File: config.mk
export PLATFORM = ihp-sg13g2
export DESIGN_NAME = keypad_scanner
export DESIGN_NICKNAME = d
export VERILOG_FILES = /design/src/rtl/keypad_pkg.sv /design/src/rtl/key_debounce.sv /design/src/rtl/keypad_scanner.sv
export SDC_FILE = /design/constraint.sdc
export NUM_CORES = 1
export LEC_CHECK = 0
export BUFFER_PORTS_ARGS = -buffer_cell sg13g2_buf_2
export CORE_UTILIZATION = 62
export DETAILED_ROUTE_END_ITERATION = 16
export PLACE_DENSITY = 0.91
export SLEW_MARGIN = 20
export SYNTH_ARGS = -nofsm -noshare
export SYNTH_HDL_FRONTEND = slang
export SYNTH_SLANG_ARGS = --single-unit
export TNS_END_PERCENT = 30
File: constraint.sdc
create_clock -name clk -period 2.2 [get_ports clk]
set_input_delay 0.11 -clock clk [delete_from_list [all_inputs] [get_ports clk]]
set_output_delay 0.11 -clock clk [all_outputs]
set_load 0.005 [all_outputs]
File: src/rtl/keypad_pkg.sv
// Shared definitions for the 4x4 keypad scanner: scan FSM states, physical-to-hex map, priority helper.
package keypad_pkg;

    localparam int unsigned ROWS  = 4;
    localparam int unsigned COLS  = 4;
    localparam int unsigned NKEYS = ROWS * COLS;

    typedef enum logic {
        ST_DRIVE  = 1'b0,
        ST_UPDATE = 1'b1
    } scan_state_e;

    // Index is row*4+col (row 0 top, col 0 left); value is the hex key printed on the cap.
    localparam logic [3:0] KEYMAP [NKEYS] = '{
        4'h1, 4'h2, 4'h3, 4'hC,
        4'h4, 4'h5, 4'h6, 4'hD,
        4'h7, 4'h8, 4'h9, 4'hE,
        4'hA, 4'h0, 4'hB, 4'hF
    };

    function automatic logic [3:0] lowest_set(input logic [15:0] v);
        logic [3:0] idx;
        idx = '0;
        for (int i = 15; i >= 0; i--) begin
            if (v[i]) idx = 4'(i);
        end
        return idx;
    endfunction

endpackage

File: src/rtl/key_debounce.sv
// Per-key debouncer: flips the debounced bit after DEBOUNCE_SCANS consecutive disagreeing frames.
module key_debounce
#(
    parameter int unsigned DEBOUNCE_SCANS = 4
) (
    input  logic clk,
    input  logic reset,
    input  logic raw,
    input  logic update,
    output logic debounced,
    output logic rise_c
);

    logic [2:0] cnt_q, cnt_d;
    logic       deb_q, deb_d;

    always_comb begin
        cnt_d  = cnt_q;
        deb_d  = deb_q;
        rise_c = 1'b0;
        if (update) begin
            if (raw == deb_q) begin
                cnt_d = '0;
            end else if (3'(cnt_q + 3'd1) == 3'(DEBOUNCE_SCANS)) begin
                deb_d  = ~deb_q;
                cnt_d  = '0;
                rise_c = raw;
            end else begin
                cnt_d = 3'(cnt_q + 3'd1);
            end
        end
    end

    always_ff @(posedge clk) begin
        if (reset) begin
            cnt_q <= '0;
            deb_q <= 1'b0;
        end else begin
            cnt_q <= cnt_d;
            deb_q <= deb_d;
        end
    end

    assign debounced = deb_q;

endmodule

File: src/rtl/keypad_scanner.sv
// 4x4 matrix keypad scanner: row drive/sample FSM, per-key debounce, press event with lowest hex code.
module keypad_scanner
    import keypad_pkg::*;
#(
    parameter int unsigned SETTLE_CYCLES  = 16,
    parameter int unsigned DEBOUNCE_SCANS = 4
) (
    input  logic        clk,
    input  logic        reset,
    output logic [3:0]  row_out,
    input  logic [3:0]  col_in,
    output logic [15:0] keypad_matrix,
    output logic        key_event,
    output logic [3:0]  key_code
);

    localparam int unsigned CNT_W = 8;
    localparam logic [CNT_W-1:0] SETTLE_LAST = CNT_W'(SETTLE_CYCLES - 1);

    logic [3:0]       col_s1_q, col_s2_q;
    scan_state_e      state_q, state_d;
    logic [1:0]       row_q, row_d;
    logic [CNT_W-1:0] cnt_q, cnt_d;
    logic             started_q, started_d;
    logic [15:0]      raw_q, raw_d;
    logic [3:0]       row_out_q, row_out_d;
    logic             key_event_q, key_event_d;
    logic [3:0]       key_code_q, key_code_d;

    logic             update_c;
    logic [15:0]      deb_c, rise_c, matrix_c, rise_hex_c;

    // Scan sequencing; started_q holds the counter for one cycle so row 0 gets its full settle time after reset.
    always_comb begin
        state_d     = state_q;
        row_d       = row_q;
        cnt_d       = cnt_q;
        raw_d       = raw_q;
        started_d   = 1'b1;
        if (started_q) begin
            case (state_q)
                ST_DRIVE: begin
                    if (cnt_q == SETTLE_LAST) begin
                        cnt_d = '0;
                        raw_d[{row_q, 2'b00} +: 4] = ~col_s2_q;
                        row_d = 2'(row_q + 2'd1);
                        if (row_q == 2'd3) state_d = ST_UPDATE;
                    end else begin
                        cnt_d = CNT_W'(cnt_q + 1'b1);
                    end
                end
                ST_UPDATE: state_d = ST_DRIVE;
                default:   state_d = ST_DRIVE;
            endcase
        end
        row_out_d = ~(4'b0001 << row_d);
    end

    assign update_c = (state_q == ST_UPDATE);

    for (genvar p = 0; p < NKEYS; p++) begin : g_key
        key_debounce #(
            .DEBOUNCE_SCANS (DEBOUNCE_SCANS)
        ) u_deb (
            .clk       (clk),
            .reset     (reset),
            .raw       (raw_q[p]),
            .update    (update_c),
            .debounced (deb_c[p]),
            .rise_c    (rise_c[p])
        );
    end

    // Remap physical positions to hex-key bit positions.
    always_comb begin
        matrix_c   = '0;
        rise_hex_c = '0;
        for (int p = 0; p < NKEYS; p++) begin
            matrix_c[KEYMAP[p]]   = deb_c[p];
            rise_hex_c[KEYMAP[p]] = rise_c[p];
        end
        key_event_d = |rise_hex_c;
        key_code_d  = (|rise_hex_c) ? lowest_set(rise_hex_c) : key_code_q;
    end

    always_ff @(posedge clk) begin
        if (reset) begin
            col_s1_q    <= 4'hF;
            col_s2_q    <= 4'hF;
            state_q     <= ST_DRIVE;
            row_q       <= '0;
            cnt_q       <= '0;
            started_q   <= 1'b0;
            raw_q       <= '0;
            row_out_q   <= 4'hF;
            key_event_q <= 1'b0;
            key_code_q  <= '0;
        end else begin
            col_s1_q    <= col_in;
            col_s2_q    <= col_s1_q;
            state_q     <= state_d;
            row_q       <= row_d;
            cnt_q       <= cnt_d;
            started_q   <= started_d;
            raw_q       <= raw_d;
            row_out_q   <= row_out_d;
            key_event_q <= key_event_d;
            key_code_q  <= key_code_d;
        end
    end

    assign row_out       = row_out_q;
    assign keypad_matrix = matrix_c;
    assign key_event     = key_event_q;
    assign key_code      = key_code_q;

endmodule

File: ihp-sg13g2_excerpts/config.mk
# Some lines of ihp-sg13g2/config.mk
# A value set with ?= is a default, which the design's own settings replace.
export DONT_USE_CELLS += \
sg13g2_lgcp_1 \
sg13g2_sighold \
sg13g2_slgcp_1 \
sg13g2_dfrbp_2
export CORE_MARGIN ?= 17.5
export PLACE_DENSITY ?= 0.65
export MIN_ROUTING_LAYER    ?= Metal2
export MAX_ROUTING_LAYER    ?= Metal5
File: ihp-sg13g2_excerpts/tech.lef
# Some lines of ihp-sg13g2/lef/sg13g2_tech.lef
LAYER Metal2
  TYPE ROUTING ;
  DIRECTION VERTICAL ;
  PITCH 0.48 ;
  WIDTH 0.20 ;
END Metal2
LAYER Metal3
  TYPE ROUTING ;
  DIRECTION HORIZONTAL ;
  PITCH 0.42 ;
  WIDTH 0.20 ;
END Metal3
LAYER Metal4
  TYPE ROUTING ;
  DIRECTION VERTICAL ;
  PITCH 0.48 ;
  WIDTH 0.20 ;
END Metal4
LAYER Metal5
  TYPE ROUTING ;
  DIRECTION HORIZONTAL ;
  PITCH 0.42 ;
  WIDTH 0.20 ;
END Metal5
# Some lines of ihp-sg13g2/lef/sg13g2_stdcell.lef
SITE CoreSite
  CLASS CORE ;
  SIZE 0.48 BY 3.78 ;
END CoreSite
File: ihp-sg13g2_excerpts/setRC.tcl
# Some lines of ihp-sg13g2/setRC.tcl
# Resistance in kohm and capacitance in pF, per um of wire. Final timing uses extracted values instead.
set_layer_rc -layer Metal2 -resistance 2.53519E-03 -capacitance 1.69121E-04
set_layer_rc -layer Metal3 -resistance 1.54329E-03 -capacitance 1.82832E-04
set_layer_rc -layer Metal4 -resistance 6.31424E-04 -capacitance 1.66454E-04
set_layer_rc -layer Metal5 -resistance 6.84051E-04 -capacitance 8.57431E-05
set_wire_rc -signal -resistance 2.07259E-03 -capacitance 1.73072E-04
set_wire_rc -clock -resistance 2.48603E-03 -capacitance 1.44812E-04
File: ihp-sg13g2_excerpts/cells.lib
/* Parts of the Liberty data used for synthesis and timing (excerpt, values as in the source).
   Cells: for some kinds of gate, the type with the most total area after synthesis (run 1). Some
   cells of the worst setup path after synthesis (run 1) are included. Some of that path's arcs have
   their delay table, with only the index points near the path's slews and loads. The other tables
   are samples, cut to their first index points. Everything else is left out. */
/* ihp-sg13g2/lib/sg13g2_stdcell_typ_1p20V_25C.lib */
library (sg13g2_stdcell_typ_1p20V_25C) {
  delay_model : table_lookup;
  capacitive_load_unit (1,pf);
  leakage_power_unit : "1pW";
  time_unit : "1ns";
  voltage_unit : "1V";
  input_threshold_pct_fall : 50;
  input_threshold_pct_rise : 50;
  nom_temperature : 25;
  nom_voltage : 1.2;
  output_threshold_pct_fall : 50;
  output_threshold_pct_rise : 50;
  slew_lower_threshold_pct_fall : 20;
  slew_lower_threshold_pct_rise : 20;
  slew_upper_threshold_pct_fall : 80;
  slew_upper_threshold_pct_rise : 80;
  operating_conditions (sg13g2_stdcell_typ_1p20V_25C) {
    process : 1;
    temperature : 25;
    voltage : 1.2;
  }
  lu_table_template (TIMING_DELAY_7x7ds1) {
    variable_1 : input_net_transition;
    variable_2 : total_output_net_capacitance;
  }
  power_lut_template (passive_POWER_7x1ds1) {
    variable_1 : input_transition_time;
  }
  cell (sg13g2_a21oi_1) {
    area : 9.072;
    cell_leakage_power : 114.477;
    pin (Y) {
      direction : "output";
      function : "!((A1*A2)+B1)";
    }
    pin (A1) {
      direction : "input";
      capacitance : 0.00301392;
    }
    pin (A2) {
      direction : "input";
      capacitance : 0.00304949;
    }
    pin (B1) {
      direction : "input";
      capacitance : 0.00287829;
    }
  }
  cell (sg13g2_a21oi_2) {
    area : 14.5152;
    pin (Y) {
      direction : "output";
      function : "!((A1*A2)+B1)";
      timing () {
        related_pin : "A1";
        timing_sense : negative_unate;
        timing_type : combinational;
        cell_rise (TIMING_DELAY_7x7ds1) {
          index_1 ("0.0186, 0.0966, 0.174");
          index_2 ("0.001, 0.0468, 0.078");
          values ( \
            "0.0426892, 0.17852, 0.269002", \
            "0.0672979, 0.210893, 0.301835", \
            "0.0802396, 0.238021, 0.330107" \
          );
        }
      }
    }
    pin (A1) {
      direction : "input";
      capacitance : 0.00581304;
    }
    pin (A2) {
      direction : "input";
      capacitance : 0.00608028;
    }
    pin (B1) {
      direction : "input";
      capacitance : 0.00564011;
    }
  }
  cell (sg13g2_and2_1) {
    area : 9.072;
    cell_leakage_power : 137.61;
    pin (X) {
      direction : "output";
      function : "(A*B)";
    }
    pin (A) {
      direction : "input";
      capacitance : 0.00254256;
    }
    pin (B) {
      direction : "input";
      capacitance : 0.00253612;
    }
  }
  cell (sg13g2_and4_1) {
    area : 14.5152;
    pin (X) {
      direction : "output";
      function : "(A*B*C*D)";
      timing () {
        related_pin : "C";
        timing_sense : positive_unate;
        timing_type : combinational;
        cell_rise (TIMING_DELAY_7x7ds1) {
          index_1 ("0.0186, 0.0966");
          index_2 ("0.001, 0.0234");
          values ( \
            "0.135677, 0.218892", \
            "0.163985, 0.247489" \
          );
        }
      }
    }
    pin (A) {
      direction : "input";
      capacitance : 0.00236977;
    }
    pin (B) {
      direction : "input";
      capacitance : 0.00249579;
    }
    pin (C) {
      direction : "input";
      capacitance : 0.00249119;
    }
    pin (D) {
      direction : "input";
      capacitance : 0.00249915;
    }
  }
  cell (sg13g2_buf_4) {
    area : 14.5152;
    pin (X) {
      direction : "output";
      function : "A";
      timing () {
        related_pin : "A";
        timing_sense : positive_unate;
        timing_type : combinational;
        cell_fall (TIMING_DELAY_7x7ds1) {
          index_1 ("0.0186, 0.0966, 0.174");
          index_2 ("0.001, 0.0936");
          values ( \
            "0.0624446, 0.126646", \
            "0.0998451, 0.165055", \
            "0.124525, 0.191821" \
          );
        }
      }
    }
    pin (A) {
      direction : "input";
      capacitance : 0.00370215;
    }
  }
  cell (sg13g2_dfrbpq_1) {
    area : 48.9888;
    cell_leakage_power : 510.516;
    pin (Q) {
      direction : "output";
      function : "IQ";
      timing () {
        related_pin : "CLK";
        timing_sense : non_unate;
        timing_type : rising_edge;
        cell_fall (TIMING_DELAY_7x7ds1) {
          index_1 ("0.0186, 0.0966, 0.174");
          index_2 ("0.001, 0.0234, 0.039");
          values ( \
            "0.154285, 0.209118, 0.243731", \
            "0.191894, 0.246853, 0.281603", \
            "0.217177, 0.272107, 0.306819" \
          );
        }
      }
    }
    pin (CLK) {
      direction : "input";
      capacitance : 0.00276968;
      internal_power () {
        rise_power (passive_POWER_7x1ds1) {
          index_1 ("0.0186, 0.0966");
          values ( \
            "0.0110468, 0.0106605" \
          );
        }
      }
    }
    pin (D) {
      direction : "input";
      capacitance : 0.00141962;
    }
    pin (RESET_B) {
      direction : "input";
      capacitance : 0.00508666;
    }
    ff (IQ,IQN) {
      clear : "RESET_B'";
      clocked_on : "CLK";
      next_state : "D";
    }
  }
  cell (sg13g2_mux2_1) {
    area : 18.144;
    cell_leakage_power : 246.339;
    pin (X) {
      direction : "output";
      function : "(!S*A0)+(S*A1)";
    }
    pin (A0) {
      direction : "input";
      capacitance : 0.00278055;
    }
    pin (A1) {
      direction : "input";
      capacitance : 0.00288461;
    }
    pin (S) {
      direction : "input";
      capacitance : 0.00505031;
    }
  }
  cell (sg13g2_nand3b_1) {
    area : 12.7008;
    pin (Y) {
      direction : "output";
      function : "!(!A_N*B*C)";
      timing () {
        related_pin : "B";
        timing_sense : negative_unate;
        timing_type : combinational;
        cell_fall (TIMING_DELAY_7x7ds1) {
          index_1 ("0.0186, 0.0966");
          index_2 ("0.001, 0.0234, 0.039");
          values ( \
            "0.0562315, 0.19242, 0.285745", \
            "0.0810279, 0.225939, 0.319727" \
          );
        }
      }
    }
    pin (A_N) {
      direction : "input";
      capacitance : 0.00222256;
    }
    pin (B) {
      direction : "input";
      capacitance : 0.00297309;
    }
    pin (C) {
      direction : "input";
      capacitance : 0.00298984;
    }
  }
  cell (sg13g2_nor2_1) {
    area : 7.2576;
    cell_leakage_power : 82.9235;
    pin (Y) {
      direction : "output";
      function : "!(A+B)";
    }
    pin (A) {
      direction : "input";
      capacitance : 0.00304068;
    }
    pin (B) {
      direction : "input";
      capacitance : 0.00291906;
    }
  }
  cell (sg13g2_nor2b_2) {
    area : 12.7008;
    pin (Y) {
      direction : "output";
      function : "!(A+!B_N)";
      timing () {
        related_pin : "A";
        timing_sense : negative_unate;
        timing_type : combinational;
        cell_rise (TIMING_DELAY_7x7ds1) {
          index_1 ("0.0186, 0.0966, 0.174");
          index_2 ("0.001, 0.0468");
          values ( \
            "0.0307219, 0.166918", \
            "0.0513053, 0.202243", \
            "0.0617032, 0.235822" \
          );
        }
      }
    }
    pin (A) {
      direction : "input";
      capacitance : 0.00567165;
    }
    pin (B_N) {
      direction : "input";
      capacitance : 0.00268047;
    }
  }
  cell (sg13g2_or2_2) {
    area : 10.8864;
    pin (X) {
      direction : "output";
      function : "(A+B)";
      timing () {
        related_pin : "B";
        timing_sense : positive_unate;
        timing_type : combinational;
        cell_fall (TIMING_DELAY_7x7ds1) {
          index_1 ("0.0186, 0.0966, 0.174");
          index_2 ("0.001, 0.0468");
          values ( \
            "0.114227, 0.192783", \
            "0.148559, 0.22736", \
            "0.176515, 0.256731" \
          );
        }
      }
    }
    pin (A) {
      direction : "input";
      capacitance : 0.00245609;
    }
    pin (B) {
      direction : "input";
      capacitance : 0.00228363;
    }
  }
}
### After elaboration in Yosys (flattened, before gate mapping)

Index checks and enable logic that the tools add are counted.

* shift operators: 3
* mux-type cells: 105
* equal/unequal tests: 34
* $lt $le $gt $ge: 0
* bitwise gates (word level): 35
* reduce and logical (&&, ||, !) cells: 19
* $add $sub $neg: 19
* divide/modulo/power cells: 0
* multiply operators: 0

Operators with widths (count)
* two-way mux 3 bit: 32
* two-way mux 4 bit: 16
* two-way mux 1 bit: 51
* AND reduction 3 bit: 17
* adder 3 x 1 -> 3 bit (second input constant): 16
* equality test 3 bit (second input constant): 16
* NOT 1 bit: 33
* bitwise mux 16 bit: 1
* equality test 1 bit: 16
* OR reduction 16 bit: 1
* variable shift 4 x 6 -> 16 bit (first input constant): 1
* indexed part select 4 x 6 -> 16 bit: 1
* adder 8 x 1 -> 8 bit (second input constant): 1
* equality test 8 x 4 -> 1 bit (second input constant): 1
* two-way mux 8 bit: 1
* NOT 4 bit: 2
* two-way mux 2 bit: 3
* negation 4 -> 6 bit: 1
* left shift 1 x 2 -> 4 bit (first input constant): 1
* adder 2 x 1 -> 2 bit (second input constant): 1
* equality test 2 bit (second input constant): 1
* case mux 1 bit (2 select lines): 1
* AND reduction 2 bit: 1

* register bits after elaboration: 109
* output and inout port bits: 25
* bits in writable memories: 0
* memories kept: 0
* bits in latches: 0
* input bits: 6
* ROM bits: 0

### Logic depth before layout (Yosys ltp)

Gate-level depths: netlist (run 1).

* word-level depth: 21
* depth in mapped cells: 10
* mapped depth without buffers: 6

### Cells and area by module

A second synthesis (run 1) with hierarchy kept.

* cells, all modules: 553
* area total of the unflattened synthesis: 9592.7 µm²

Modules (own cells, without submodules)
* key_debounce: cells each 22, times used 16, area each 368.3 µm²
* keypad_scanner: cells each 201, times used 1, area each 3699.5 µm²

### Worst setup path after synthesis (run 1)

OpenSTA, ideal clock, no wires.

* path kind: register to register
* start: register state_q
* end: register raw_q[10]
* arrival time: 1.115 ns
* setup slack: 0.960 ns
* stages on the path, launching flop included: 11
* buffers on the path: 4
* setup time: 0.125 ns
* cell sequence: dfrbpq_1 > buf_8 > nor2b_2 > and4_1 > buf_8 > and2_2 > buf_8 > nand3b_1 > buf_4 > or2_2 > a21oi_2

* longest elaborated chain between the ends: 2

Ends and longest elaborated chain
* start, declared: line keypad_scanner.sv:21 `scan_state_e state_q, state_d;`
* start signal, assigned: line keypad_scanner.sv:101 `state_q <= state_d;`
* NOT 1 bit (no source line)
* AND reduction 3 bit (no source line)
* end signal, assigned: line keypad_scanner.sv:105 `raw_q <= raw_d;`
* end, declared: line keypad_scanner.sv:25 `logic [15:0] raw_q, raw_d;`

No other way between the ends.
A chain may end at the register's enable or synchronous reset.

### Final worst setup path (run 1)

* start: register state_q
* end: register key_code_q[0], in the netlist key_code[0]

* longest elaborated chain between the ends: 17
* elaborated cells on any way between the ends: 33
* those cells by class: mux: 32; reduce/logical: 1

Ends and longest elaborated chain
* two-way mux 1 bit: line key_debounce.sv:21 `if (update) begin`
* two-way mux 4 bit (16 in series): line keypad_pkg.sv:25 `if (v[i]) idx = 4'(i);`
* end signal, assigned: line keypad_scanner.sv:108 `key_code_q <= key_code_d;`
* end, declared: line keypad_scanner.sv:28 `logic [3:0] key_code_q, key_code_d;`

Parallel ways exist; a longest one is shown, timed or not.

### The excerpt's cells in the synthesized netlist (run 1)

Instances and area
* dfrbpq_1: count 109, area 5339.8 µm²
* a21oi_1: count 56, area 508.0 µm²
* and2_1: count 44, area 399.2 µm²
* nor2_1: count 52, area 377.4 µm²
* mux2_1: count 17, area 308.4 µm²
* and4_1: count 4, area 58.1 µm²
* a21oi_2: count 2, area 29.0 µm²
* buf_4: count 2, area 29.0 µm²
* nand3b_1: count 2, area 25.4 µm²
* nor2b_2: count 1, area 12.7 µm²
* or2_2: count 1, area 10.9 µm²
* types not in the excerpt (24): count 264, area 2645.4 µm²
* all cells: count 554, area 9743.3 µm²

### Slew, load and delay along the worst setup path after synthesis (run 1)

OpenSTA, ideal clock, no wires.

* path kind: register to register
* launch clock arrival: 0.0000 ns

Arc by arc
* dfrbpq_1: timing arc CLK->Q, transitions rise->fall, input transition 0.0000 ns, load capacitance 0.0084 pF, arc delay 0.1635 ns, output arrival 0.1635 ns
* buf_8: timing arc A->X, transitions fall->fall, input transition 0.0358 ns, load capacitance 0.0225 pF, arc delay 0.0788 ns, output arrival 0.2423 ns
* nor2b_2: timing arc A->Y, transitions fall->rise, input transition 0.0246 ns, load capacitance 0.0168 pF, arc delay 0.0796 ns, output arrival 0.3219 ns
* and4_1: timing arc C->X, transitions rise->rise, input transition 0.0870 ns, load capacitance 0.0087 pF, arc delay 0.1892 ns, output arrival 0.5111 ns
* buf_8: timing arc A->X, transitions rise->rise, input transition 0.0608 ns, load capacitance 0.0230 pF, arc delay 0.0850 ns, output arrival 0.5962 ns
* and2_2: timing arc A->X, transitions rise->rise, input transition 0.0269 ns, load capacitance 0.0087 pF, arc delay 0.0991 ns, output arrival 0.6952 ns
* buf_8: timing arc A->X, transitions rise->rise, input transition 0.0381 ns, load capacitance 0.0213 pF, arc delay 0.0733 ns, output arrival 0.7685 ns
* nand3b_1: timing arc B->Y, transitions rise->fall, input transition 0.0250 ns, load capacitance 0.0036 pF, arc delay 0.0738 ns, output arrival 0.8423 ns
* buf_4: timing arc A->X, transitions fall->fall, input transition 0.0576 ns, load capacitance 0.0203 pF, arc delay 0.0946 ns, output arrival 0.9370 ns
* or2_2: timing arc B->X, transitions fall->fall, input transition 0.0316 ns, load capacitance 0.0059 pF, arc delay 0.1283 ns, output arrival 1.0653 ns
* a21oi_2: timing arc A1->Y, transitions fall->rise, input transition 0.0374 ns, load capacitance 0.0014 pF, arc delay 0.0499 ns, output arrival 1.1152 ns

* arrival time: 1.1152 ns
* required time: 2.0752 ns
* setup slack: 0.9600 ns

==> results of run 1 <==
[power by group]
part / internal (mW) / total, mW / switching (mW)
clock network: 0.554 / 1.01 / 0.452
logic: 0.0235 / 0.0733 / 0.0498
registers: 2.67 / 2.67 / 0.00514
total: 3.24 / 3.75 / 0.507
[routing by layer]
metal / vias up / wire length, um / share of wire (%) / GRT usage, %
Metal3: 111 / 5900 / 39 / 11.8
Metal4: 0 / 733 / 4.9 / 0.194
Metal1: 2120 / - / - / -
Metal2: 1815 / 8480 / 56 / 22.9
Metal5: - / 0 / 0 / 0
[area by class of cell]
cell class	instances	area [um^2]
Clock buffer	17	392
Tie cell	109	791
Inverter	17	92.5
Fill cell	675	4030
Clock inverter	3	16.3
Timing Repair Buffer	65	577
Multi-Input combinational cell	382	3860
Sequential cell	109	5340
[final timing paths]
check	startpoint	end	slack (ns)	cells after the start
worst max register to register	state_q	key_code[0]	0.55	9
worst max-delay path	state_q	key_code[0]	0.55	9
worst min-delay path	g_key[0].u_deb.cnt_q[2]	g_key[0].u_deb.cnt_q[2]	0.27	1
worst min register to register	g_key[0].u_deb.cnt_q[2]	g_key[0].u_deb.cnt_q[2]	0.27	1
[Yosys cell counts]
| cell type | count | area [um^2] |
|---|---|---|
| a21o_1 | 19 | 241 |
| a21oi_1 | 56 | 508 |
| a21oi_2 | 2 | 29.0 |
| a221oi_1 | 6 | 87.1 |
| and2_1 | 44 | 399 |
| and2_2 | 1 | 10.9 |
| and4_1 | 4 | 58.1 |
| buf_1 | 35 | 254 |
| buf_2 | 2 | 18.1 |
| buf_4 | 2 | 29.0 |
| buf_8 | 6 | 142 |
| dfrbpq_1 | 109 | 5340 |
| inv_1 | 17 | 92.5 |
| mux2_1 | 17 | 308 |
| mux2_2 | 1 | 20.0 |
| nand2_1 | 26 | 189 |
| nand2b_1 | 15 | 136 |
| nand3_1 | 14 | 127 |
| nand3b_1 | 2 | 25.4 |
| nand4_1 | 13 | 142 |
| nor2_1 | 52 | 377 |
| nor2_2 | 1 | 10.9 |
| nor2b_1 | 26 | 236 |
| nor2b_2 | 1 | 12.7 |
| nor3_1 | 17 | 154 |
| nor3_2 | 1 | 16.3 |
| nor4_1 | 7 | 76.2 |
| nor4_2 | 2 | 43.5 |
| o21ai_1 | 7 | 63.5 |
| or2_1 | 17 | 154 |
| or2_2 | 1 | 10.9 |
| or3_1 | 6 | 76.2 |
| tiehi | 1 | 7.26 |
| xnor2_1 | 18 | 261 |
| xor2_1 | 6 | 87.1 |
[cells by family (layout without fill, tap and decap cells)]
group                  after synthesis  after routing  synth area share, %
AND/OR/NAND/NOR                    250            250                 23.1
flip-flops                         109            109                 54.8
AO/OA/AOI/OAI                       90             90                 9.53
buffers and inverters               62            102                 5.49
XOR/XNOR                            24             24                 3.58
multiplexers                        18             18                 3.37
other                                1            109               0.0745
[state kept, by name, indices dropped and copies added, names as in the netlist]
| name | cells |
|---|---|
| started_q | 1 |
| row_out | 4 |
| key_event | 1 |
| raw_q | 16 |
| state_q | 1 |
| g_key.u_deb.cnt_q | 48 |
| key_code | 4 |
| row_q | 2 |
| cnt_q | 8 |
| col_s1_q | 4 |
| col_s2_q | 4 |
| g_key.u_deb.debounced | 16 |
[timing repair]
action,in CTS,in global routing
hold buffers,5,0
hold endpoints to repair,5,0
setup endpoints to repair,0,0
[through the flow]
step	area, um^2	hold WS, ns
6_report	11100	0.275
2_1_floorplan	10500	0.215
3_3_place_gp	10600	0.264
3_5_place_dp	10600	0.266
5_1_grt	11100	0.281
4_1_cts	11100	0.278
==> reports/qor.csv, run 1 <==
metric;value;unit
IO Port Bufs;30;
Syn Inst Count;554;
hold crit path type;reg -> reg;
# Taps;0;
fin crit share;75.2;%
Max FO, Critical Path;8;
clock buffer depth;2;
CTS tree;built;
die area;0.0257;mm^2
RSZ-0062 raised after global routing;false;
Ant. Diodes;0;
clk root buf;buf_4;
skew final;0.00544;ns
CP max stage delay;0.26;ns
Fin Setup TNS;0;ns
First-pass DRT Iterations;4;
Place WS;0.578;ns
post-synthesis area per instance;17.6;um^2
vias in the first global route;4010;
Die H;160;um
Routed Antenna Nets;0;
fin cells;702;
commonest non-fill, non-tap cells in the layout;dfrbpq_1, tiehi, a21oi_1;
Fin. Hold Viols;0;
fin crit period;1.65;ns
# clock sinks;109;
first-pass GRT wire length;24800;um
# setup viols final;0;
Yosys warnings;1;
share of cells above drive strength 1;8.55;%
Synth cell types;35;
number of H-tree levels;4;
overall power;3.75;mW
Slew Limit Headroom;82.8;%
Area Growth Syn to Fin;13.6;%
critical path type;reg -> reg;
postcts setup bufs;0;
detailed placer's ending HPWL;11700;um
cell family with most CP delay;buffers and inverters;
Netlist Area Pre-Place;0.00974;mm^2
# rows;32;
Max Cap Violations;0;
Worst-path clk slew;0.04;ns
Final Util;73.3;%
final worst-path setup slack;0.546;ns
DRC Markers;0;
largest net degree at the start of global routing;17;
post-synthesis sequential area ratio;54.8;%
Detailed Route Iter0 Violations;236;
initial antenna violation count;0;
Post-CTS Resized;0;
CP max stage cell;nor4_1;
nets;707;
Startpoint Class;flip-flop;
Routed WL;15100;um
static leakage;307;nW
max-fanout violation count;1;
Worst-Skew Late Latency;0.34;ns
Max VDD drop;4190;uV
Worst setup EP type;flip-flop;
WP data required;2.42;ns
status;finished, violations left;
Worst-Margin Slew;0.432;ns
total CTS buffers;17;
Pwr per Cell Area;339;mW/mm^2
Die X-Extent;160;um
vias post-DR;4046;
CP cell instances;buf_1 > buf_1 > buf_1 > nand2_1 > nor4_1 > a21oi_1 > o21ai_1 > a221oi_1 > nand2b_1;
GPL Wtd Cong;0.474;
CP Buf/Inv Count;3;
Yosys reg bits;109;
Slew Viols, Final;0;
GRT Util Overall;8.39;%
fmax;0.605;GHz
via/cell ratio;5.76;
gr ovfl total;0;
Ports;31;
core area;0.0151;mm^2
drt wl/cell;21.5;um
Starting Density;64.5;%
critical path data arrival time;1.88;ns
Critical Path Most Common Cell;buf_1;
failing checks;fanout limit;
Placed Instances;677;
Power figures use the tool's default switching activity.
==> run 2: changes to the inputs <==
Settings changed: ABC_AREA set to 1, CORE_UTILIZATION 62 to 54, PLACE_DENSITY 0.91 to 0.85.
Clock period 2.2 ns to 1.4 ns, I/O delays scaled along.
==> reports/qor.csv, run 2 <==
metric;value;unit;change
Max Cap Violations;0;;unchanged
switch share;13.7;%;+0.16 points
first-pass GRT wire length;25200;um;+1.4%
WP data required;1.61;ns;-0.81 ns
initial antenna violation count;0;;unchanged
fmax;0.666;GHz;+10%
Worst-path clk slew;0.04;ns;about the same
fin crit period;1.50;ns;-0.152 ns
via/cell ratio;5.37;;-6.8%
final worst-path setup slack;-0.102;ns;-0.648 ns
clk root buf;buf_4;;
largest cells by area after synthesis;dfrbpq_1, a21oi_1, nand2_1;;
Max FO, Critical Path;6;;-2
max-fanout violation count;1;;unchanged
Metal4 Track Usage GR;0.198;%;+0.0039 points
Final Util;70.0;%;-3.3 points
Metal3 wire length;5870;um;-0.49%
GPL Wtd Cong;0.466;;-1.6%
static leakage;391;nW;+27%
post-synthesis area per instance;16.3;um^2;-7.2%
drt wl/cell;19.9;um;-7.6%
wl on Metal2;9280;um;+9.4%
Routed Antenna Nets;0;;unchanged
nets;816;;+15%
Comb pwr share;1.9;%;about the same
# rows;34;;+6.3%
Area Growth Syn to Fin;26.9;%;
CTS tree;built;;
Fin. Hold Viols;0;;unchanged
skew final;0.00342;ns;-0.00202 ns
top cell type by total area after synthesis;dfrbpq_1;;
fin crit share;107;%;+32 points
Commonest cells post-synth;dfrbpq_1, inv_1, nand2_1, a21oi_1, o21ai_1;;
share of cells above drive strength 1;18.1;%;+9.6 points
fill count;728;;+7.9%
total CTS buffers;17;;unchanged
# clock sinks;109;;unchanged
die area;0.0274;mm^2;+6.7%
WL Metal4;971;um;+32%
register share of total power;71.1;%;about the same
Ant. Diodes;0;;unchanged
hold crit path type;in -> reg;;
failing checks;fanout limit, setup timing;;
Metal3 global-route usage;10.3;%;-1.6 points
DRC Markers;0;;unchanged
critical path type;reg -> reg;;
number of H-tree levels;4;;unchanged
vias in the first global route;4113;;+2.6%
top-area cell type share of the netlist area;57.9;%;+3.1 points
gr ovfl total;0;;unchanged
# setup viols final;11;;+11
most common cell after layout, fill and taps aside;tiehi;;
worst r2r src;state_q;;
core area;0.0167;mm^2;+11%
RSZ-0062 raised after global routing;true;;
sw power;807;uW;+59%
Die H;166;um;+3.3%
clock buffer depth;2;;unchanged
Startpoint Class;flip-flop;;
commonest non-fill, non-tap cells in the layout;tiehi, dfrbpq_1, buf_1;;
critical path data arrival time;1.72;ns;-0.16 ns
Yosys warnings;1;;unchanged
Worst Setup EP;key_code[1];;
max reg flops;48;;unchanged
Metal2 Resource Use GR;22.4;%;-0.57 points
Die X-Extent;166;um;+3.3%
Routed WL;16100;um;+6.8%
Max VDD drop;14500;uV;+250%
Placed Instances;763;;+13%
Ports;31;;unchanged
vias post-DR;4358;;+7.7%
Syn Inst Count;565;;+2.0%
Detailed Route Iter0 Violations;285;;+21%
most frequent cell after synthesis;dfrbpq_1;;
R2R depth;14;;+5
Top FF cell, synth;dfrbpq_1;;
status;finished, violations left;;
Slew Limit Headroom;91.6;%;+8.8 points
worst reg-to-reg setup slack;-0.10;ns;-0.65 ns
Largest Register;g_key.u_deb.cnt_q;;
Worst-Margin Slew;0.211;ns;-0.221 ns
WHS Path Cells;3;;+2
Power Internal;5.09;mW;+57%
fin cells;811;;+16%
CP Launch Point;state_q;;
Netlist Area Pre-Place;0.00922;mm^2;-5.4%
IO Port Bufs;30;;unchanged
First-pass DRT Iterations;5;;+1
post-synthesis sequential area ratio;57.9;%;+3.1 points
# Taps;0;;unchanged
overall power;5.90;mW;+57%
Place WS;-0.149;ns;-0.727 ns
Worst setup EP type;flip-flop;;
power share of the clock group;27.0;%;+0.2 points
Starting Density;55.1;%;-9.4 points
Synth cell types;22;;-37%
Pwr per Cell Area;504;mW/mm^2;+49%
Worst-Skew Late Latency;0.34;ns;about the same
Yosys reg bits;109;;unchanged
GRT Util Overall;7.82;%;-0.57 points
GRT busiest layer;Metal2;;
largest net degree at the start of global routing;17;;unchanged
r2r endpoint;key_code[1];;
detailed placer's ending HPWL;11900;um;+1.8%
Slew Viols, Final;0;;unchanged
WHS;0.252;ns;-0.0229 ns
run 2: cell count changes after synthesis, sizes merged, moves of 13 or more:
| cell | before | now |
|---|---|---|
| a21o | 19 | 1 |
| nand2 | 26 | 80 |
| inv | 17 | 82 |
| mux2 | 18 | 0 |
| buf | 45 | 32 |
| o21ai | 7 | 43 |
| and2 | 45 | 0 |
| a21oi | 58 | 73 |
| or2 | 18 | 0 |
| nor3 | 18 | 32 |
| nand4 | 13 | 0 |
run 2: logic make-up after synthesis:
kind of cell | count (synthesis) | share of synthesized area [%]
flops | 109 | 57.9
other cells | 1 | 0.0787
simple gates | 206 | 19.0
xor+xnor | 18 | 2.83
compound gates | 117 | 11.6
buf+inv | 114 | 8.62
run 2: metrics by stage:
step	setup TNS (ns)	cell area [um^2]
finish	-0.261	11700
CTS	-0.152	11300
detailed placement	-0.597	10700
global route	-2.82	11700
floorplan	0	10000
global placement	-0.129	10700
run 2: how the worst min path moves through the flow:
stage	slack (ns)	endpoint	from
5_1_grt	0.22	col_s1_q[3]	col_in[3]
6_report	0.25	col_s1_q[3]	col_in[3]
3_5_place_dp	0.23	col_s1_q[3]	col_in[3]
3_3_place_gp	0.23	col_s1_q[3]	col_in[3]
2_1_floorplan	0.17	col_s1_q[0]	col_in[0]
4_1_cts	0.24	col_s1_q[3]	col_in[3]
run 2: what timing repair did:
action / 4_1_cts / 5_1_grt
setup buffers: 2 / 22
pin swaps: 5 / 20
hold buffers: 5 / 0
endpoints found under the setup margin: 11 / 30
gates resized for setup: 14 / 62
endpoints found under the hold margin: 7 / 0
run 2: final cells by class:
class                           count  area, um^2  area share [%]
Inverter                           82         461            3.94
Sequential cell                   109        5340            45.6
Clock buffer                       17         392            3.35
Tie cell                          109         791            6.76
Clock inverter                      3        16.3           0.140
Multi-Input combinational cell    341        3330            28.4
Timing Repair Buffer              150        1370            11.7
run 2: layer usage:
metal | vias up | share of wire [%]
Metal1 | 2268 | -
Metal2 | 1920 | 57
Metal3 | 168 | 36
Metal4 | 2 | 6.0
Metal5 | - | 0.093
run 2: power by group through the flow:
stage | clock network (mW) | registers, mW | logic [mW]
after floorplan | 0 | 4.24 | 0.0706
after global placement | 0 | 4.24 | 0.0927
after detailed placement | 0 | 4.24 | 0.0949
after CTS | 1.62 | 4.19 | 0.104
after global routing | 1.73 | 4.19 | 0.128
final | 1.59 | 4.19 | 0.112
run 2: worst max-delay path, stage by stage, from the launching register on:
cell and delay (ns):
dfrbpq_2 0.22, buf_8 0.09, nand2_2 0.04, inv_2 0.04
nand2_2 0.05, nor2_2 0.04, nand3_1 0.08, buf_1 0.11
nand2_2 0.08, nor2_2 0.10, nand3_1 0.16, nor2_2 0.12
buf_2 0.12, nand3_1 0.10, o21ai_1 0.05
==> run 3: changes to the inputs <==
--- a/config.mk
+++ b/config.mk
@@ -10,4 +10,5 @@
 export CORE_UTILIZATION = 54
 export DETAILED_ROUTE_END_ITERATION = 16
+export GPL_TIMING_DRIVEN = 0
 export PLACE_DENSITY = 0.85
 export SLEW_MARGIN = 20
==> constraint.sdc (replaced) <==
create_clock -name clk -period 1.4 [get_ports clk]
set_input_delay 0.14 -clock clk [delete_from_list [all_inputs] [get_ports clk]]
set_output_delay 0.14 -clock clk [all_outputs]
set_load 0.005 [all_outputs]
==> reports/qor.csv, run 3 (synthesis gave the netlist of run 2 again) <==
metric;value;unit;change
status;finished, violations left;;
failing checks;fanout limit, setup timing;;
Comb pwr share;2.1;%;+0.2 points
static leakage;383;nW;-2.0%
fin crit share;110;%;+2.9 points
Max FO, Critical Path;7;;+1
vias post-DR;4555;;+4.5%
GRT Util Overall;8.84;%;+1.0 points
total CTS buffers;17;;unchanged
clk root buf;buf_4;;
largest net degree at the start of global routing;17;;unchanged
Max VDD drop;6580;uV;-55%
cell family with most CP delay;simple AND/OR/NAND/NOR gates;;
fin crit period;1.54;ns;+0.0404 ns
# Taps;0;;unchanged
# rows;34;;unchanged
Hold Startpoint;reset;;
via/cell ratio;5.56;;+3.5%
max reg flops;48;;unchanged
Die X-Extent;166;um;unchanged
hold crit path type;in -> reg;;
IO Port Bufs;29;;-3.3%
WP data required;1.61;ns;about the same
Worst-Margin Slew;0.248;ns;+0.0372 ns
Detailed Route Iter0 Violations;310;;+8.8%
gr ovfl total;0;;unchanged
sw power;822;uW;+1.9%
RSZ-0062 raised after global routing;true;;
Worst setup EP type;flip-flop;;
# clock sinks;109;;unchanged
worst r2r src;state_q;;
Routed Antenna Nets;0;;unchanged
commonest non-fill, non-tap cells in the layout;tiehi, dfrbpq_1, buf_1;;
Starting Density;55.1;%;unchanged
clock buffer depth;2;;unchanged
max-fanout violation count;1;;unchanged
Slew Limit Headroom;90.1;%;-1.5 points
CTS tree;built;;
Routed WL;18300;um;+13%
Startpoint Class;flip-flop;;
drt wl/cell;22.4;um;+12%
Area Growth Syn to Fin;28.9;%;
Pwr per Cell Area;498;mW/mm^2;-1.2%
Largest Register;g_key.u_deb.cnt_q;;
register share of total power;71.0;%;about the same
Ports;31;;unchanged
WL Metal4;1340;um;+38%
# setup viols final;28;;+17
skew final;0.00455;ns;+0.00113 ns
CP cell instances;buf_16 > buf_16 > buf_16 > buf_1 > nand2_2 > inv_2 > nand2_2 > nor2_2 > nand3b_1 > nand2_2 > nor2_2 > nand2_2 > nor2_2 > nor2_2 > nand2b_1 > o21ai_1;;
final worst-path setup slack;-0.142;ns;-0.0404 ns
First-pass DRT Iterations;5;;unchanged
CP max stage delay;0.26;ns;+0.04 ns
CP Launch Point;state_q;;
core area;0.0167;mm^2;unchanged
CP Buf/Inv Count;5;;+1
Max Cap Violations;0;;unchanged
Worst-path clk slew;0.04;ns;about the same
share of cells above drive strength 1;19.7;%;+1.5 points
Worst-Skew Late Latency;0.34;ns;about the same
nets;824;;+0.98%
switch share;13.9;%;+0.23 points
most common cell after layout, fill and taps aside;tiehi;;
fmax;0.648;GHz;-2.6%
Slew Viols, Final;0;;unchanged
CP max stage cell;dfrbpq_2;;
number of H-tree levels;4;;unchanged
Metal3 wire length;6850;um;+17%
vias in the first global route;4209;;+2.3%
DRC Markers;0;;unchanged
Die H;166;um;unchanged
Place WS;-0.693;ns;-0.544 ns
initial antenna violation count;0;;unchanged
die area;0.0274;mm^2;unchanged
first-pass GRT wire length;27800;um;+10%
GPL Wtd Cong;0.467;;about the same
Ant. Diodes;0;;unchanged
critical path type;reg -> reg;;
Power Internal;5.09;mW;about the same
wl on Metal2;10100;um;+8.9%
detailed placer's ending HPWL;12300;um;+3.6%
critical path data arrival time;1.75;ns;+0.03 ns
Fin. Hold Viols;0;;unchanged
power share of the clock group;26.9;%;about the same
WHS;0.125;ns;-0.127 ns
-- run 3: changes by cell type in the layout (fill, tap and decap cells not counted), sizes merged --
cell,before,now
buf,162,171
dlygate4sd3,5,4
-- run 3: what timing repair did --
item | 4_1_cts | 5_1_grt
hold buffers | 4 | 0
hold endpoints to repair | 4 | 0
endpoints found under the setup margin | 77 | 40
gates resized for setup | 36 | 66
pin swaps | 17 | 39
setup buffers | 38 | 44
-- run 3: worst paths after layout --
check                      to  slack, ns  depth (start not counted)
setup / recovery  key_code[1]      -0.14                         16
hold / removal      key_event       0.13                          2
setup reg to reg  key_code[1]      -0.14                         16
hold reg to reg   col_s2_q[2]       0.27                          1
-- run 3: power by group through the flow --
stage / combinational, mW / sequential (mW) / clock (mW)
2_1_floorplan: 0.0706 / 4.24 / 0
3_3_place_gp: 0.0946 / 4.24 / 0
3_5_place_dp: 0.106 / 4.24 / 0
4_1_cts: 0.114 / 4.19 / 1.61
5_1_grt: 0.139 / 4.19 / 1.74
6_report: 0.123 / 4.20 / 1.59
-- run 3: per-stage QoR --
step | setup TNS [ns] | total power [mW] | std cells | utilization (%) | instance area (um^2)
floorplan | 0 | 4.31 | 673 | - | 10000
global placement | -1.98 | 4.34 | 702 | 61.4 | 10300
detailed placement | -29.54 | 4.35 | 715 | 62.0 | 10400
CTS | -2.78 | 5.92 | 776 | 67.7 | 11300
global route | -4.90 | 6.07 | 819 | 71.1 | 11900
finish | -2.05 | 5.91 | 819 | 71.1 | 11900
-- run 3: final cells by class --
type                       instances  area (um^2)
timing repair buffer             127         1210
fill                             721         4840
clock inverter                     3         16.3
sequential                       109         5340
inverter                          82          472
clock buffer                      17          392
tie                              109          791
buffer                            31          301
multi-input combinational        341         3360
-- run 3: metal layers --
metal   part of all wire [%]  global-route usage [%]
Metal3                    37                    11.6
Metal4                   7.3                  0.0330
Metal5                 0.066                       0
Metal2                    55                    25.4
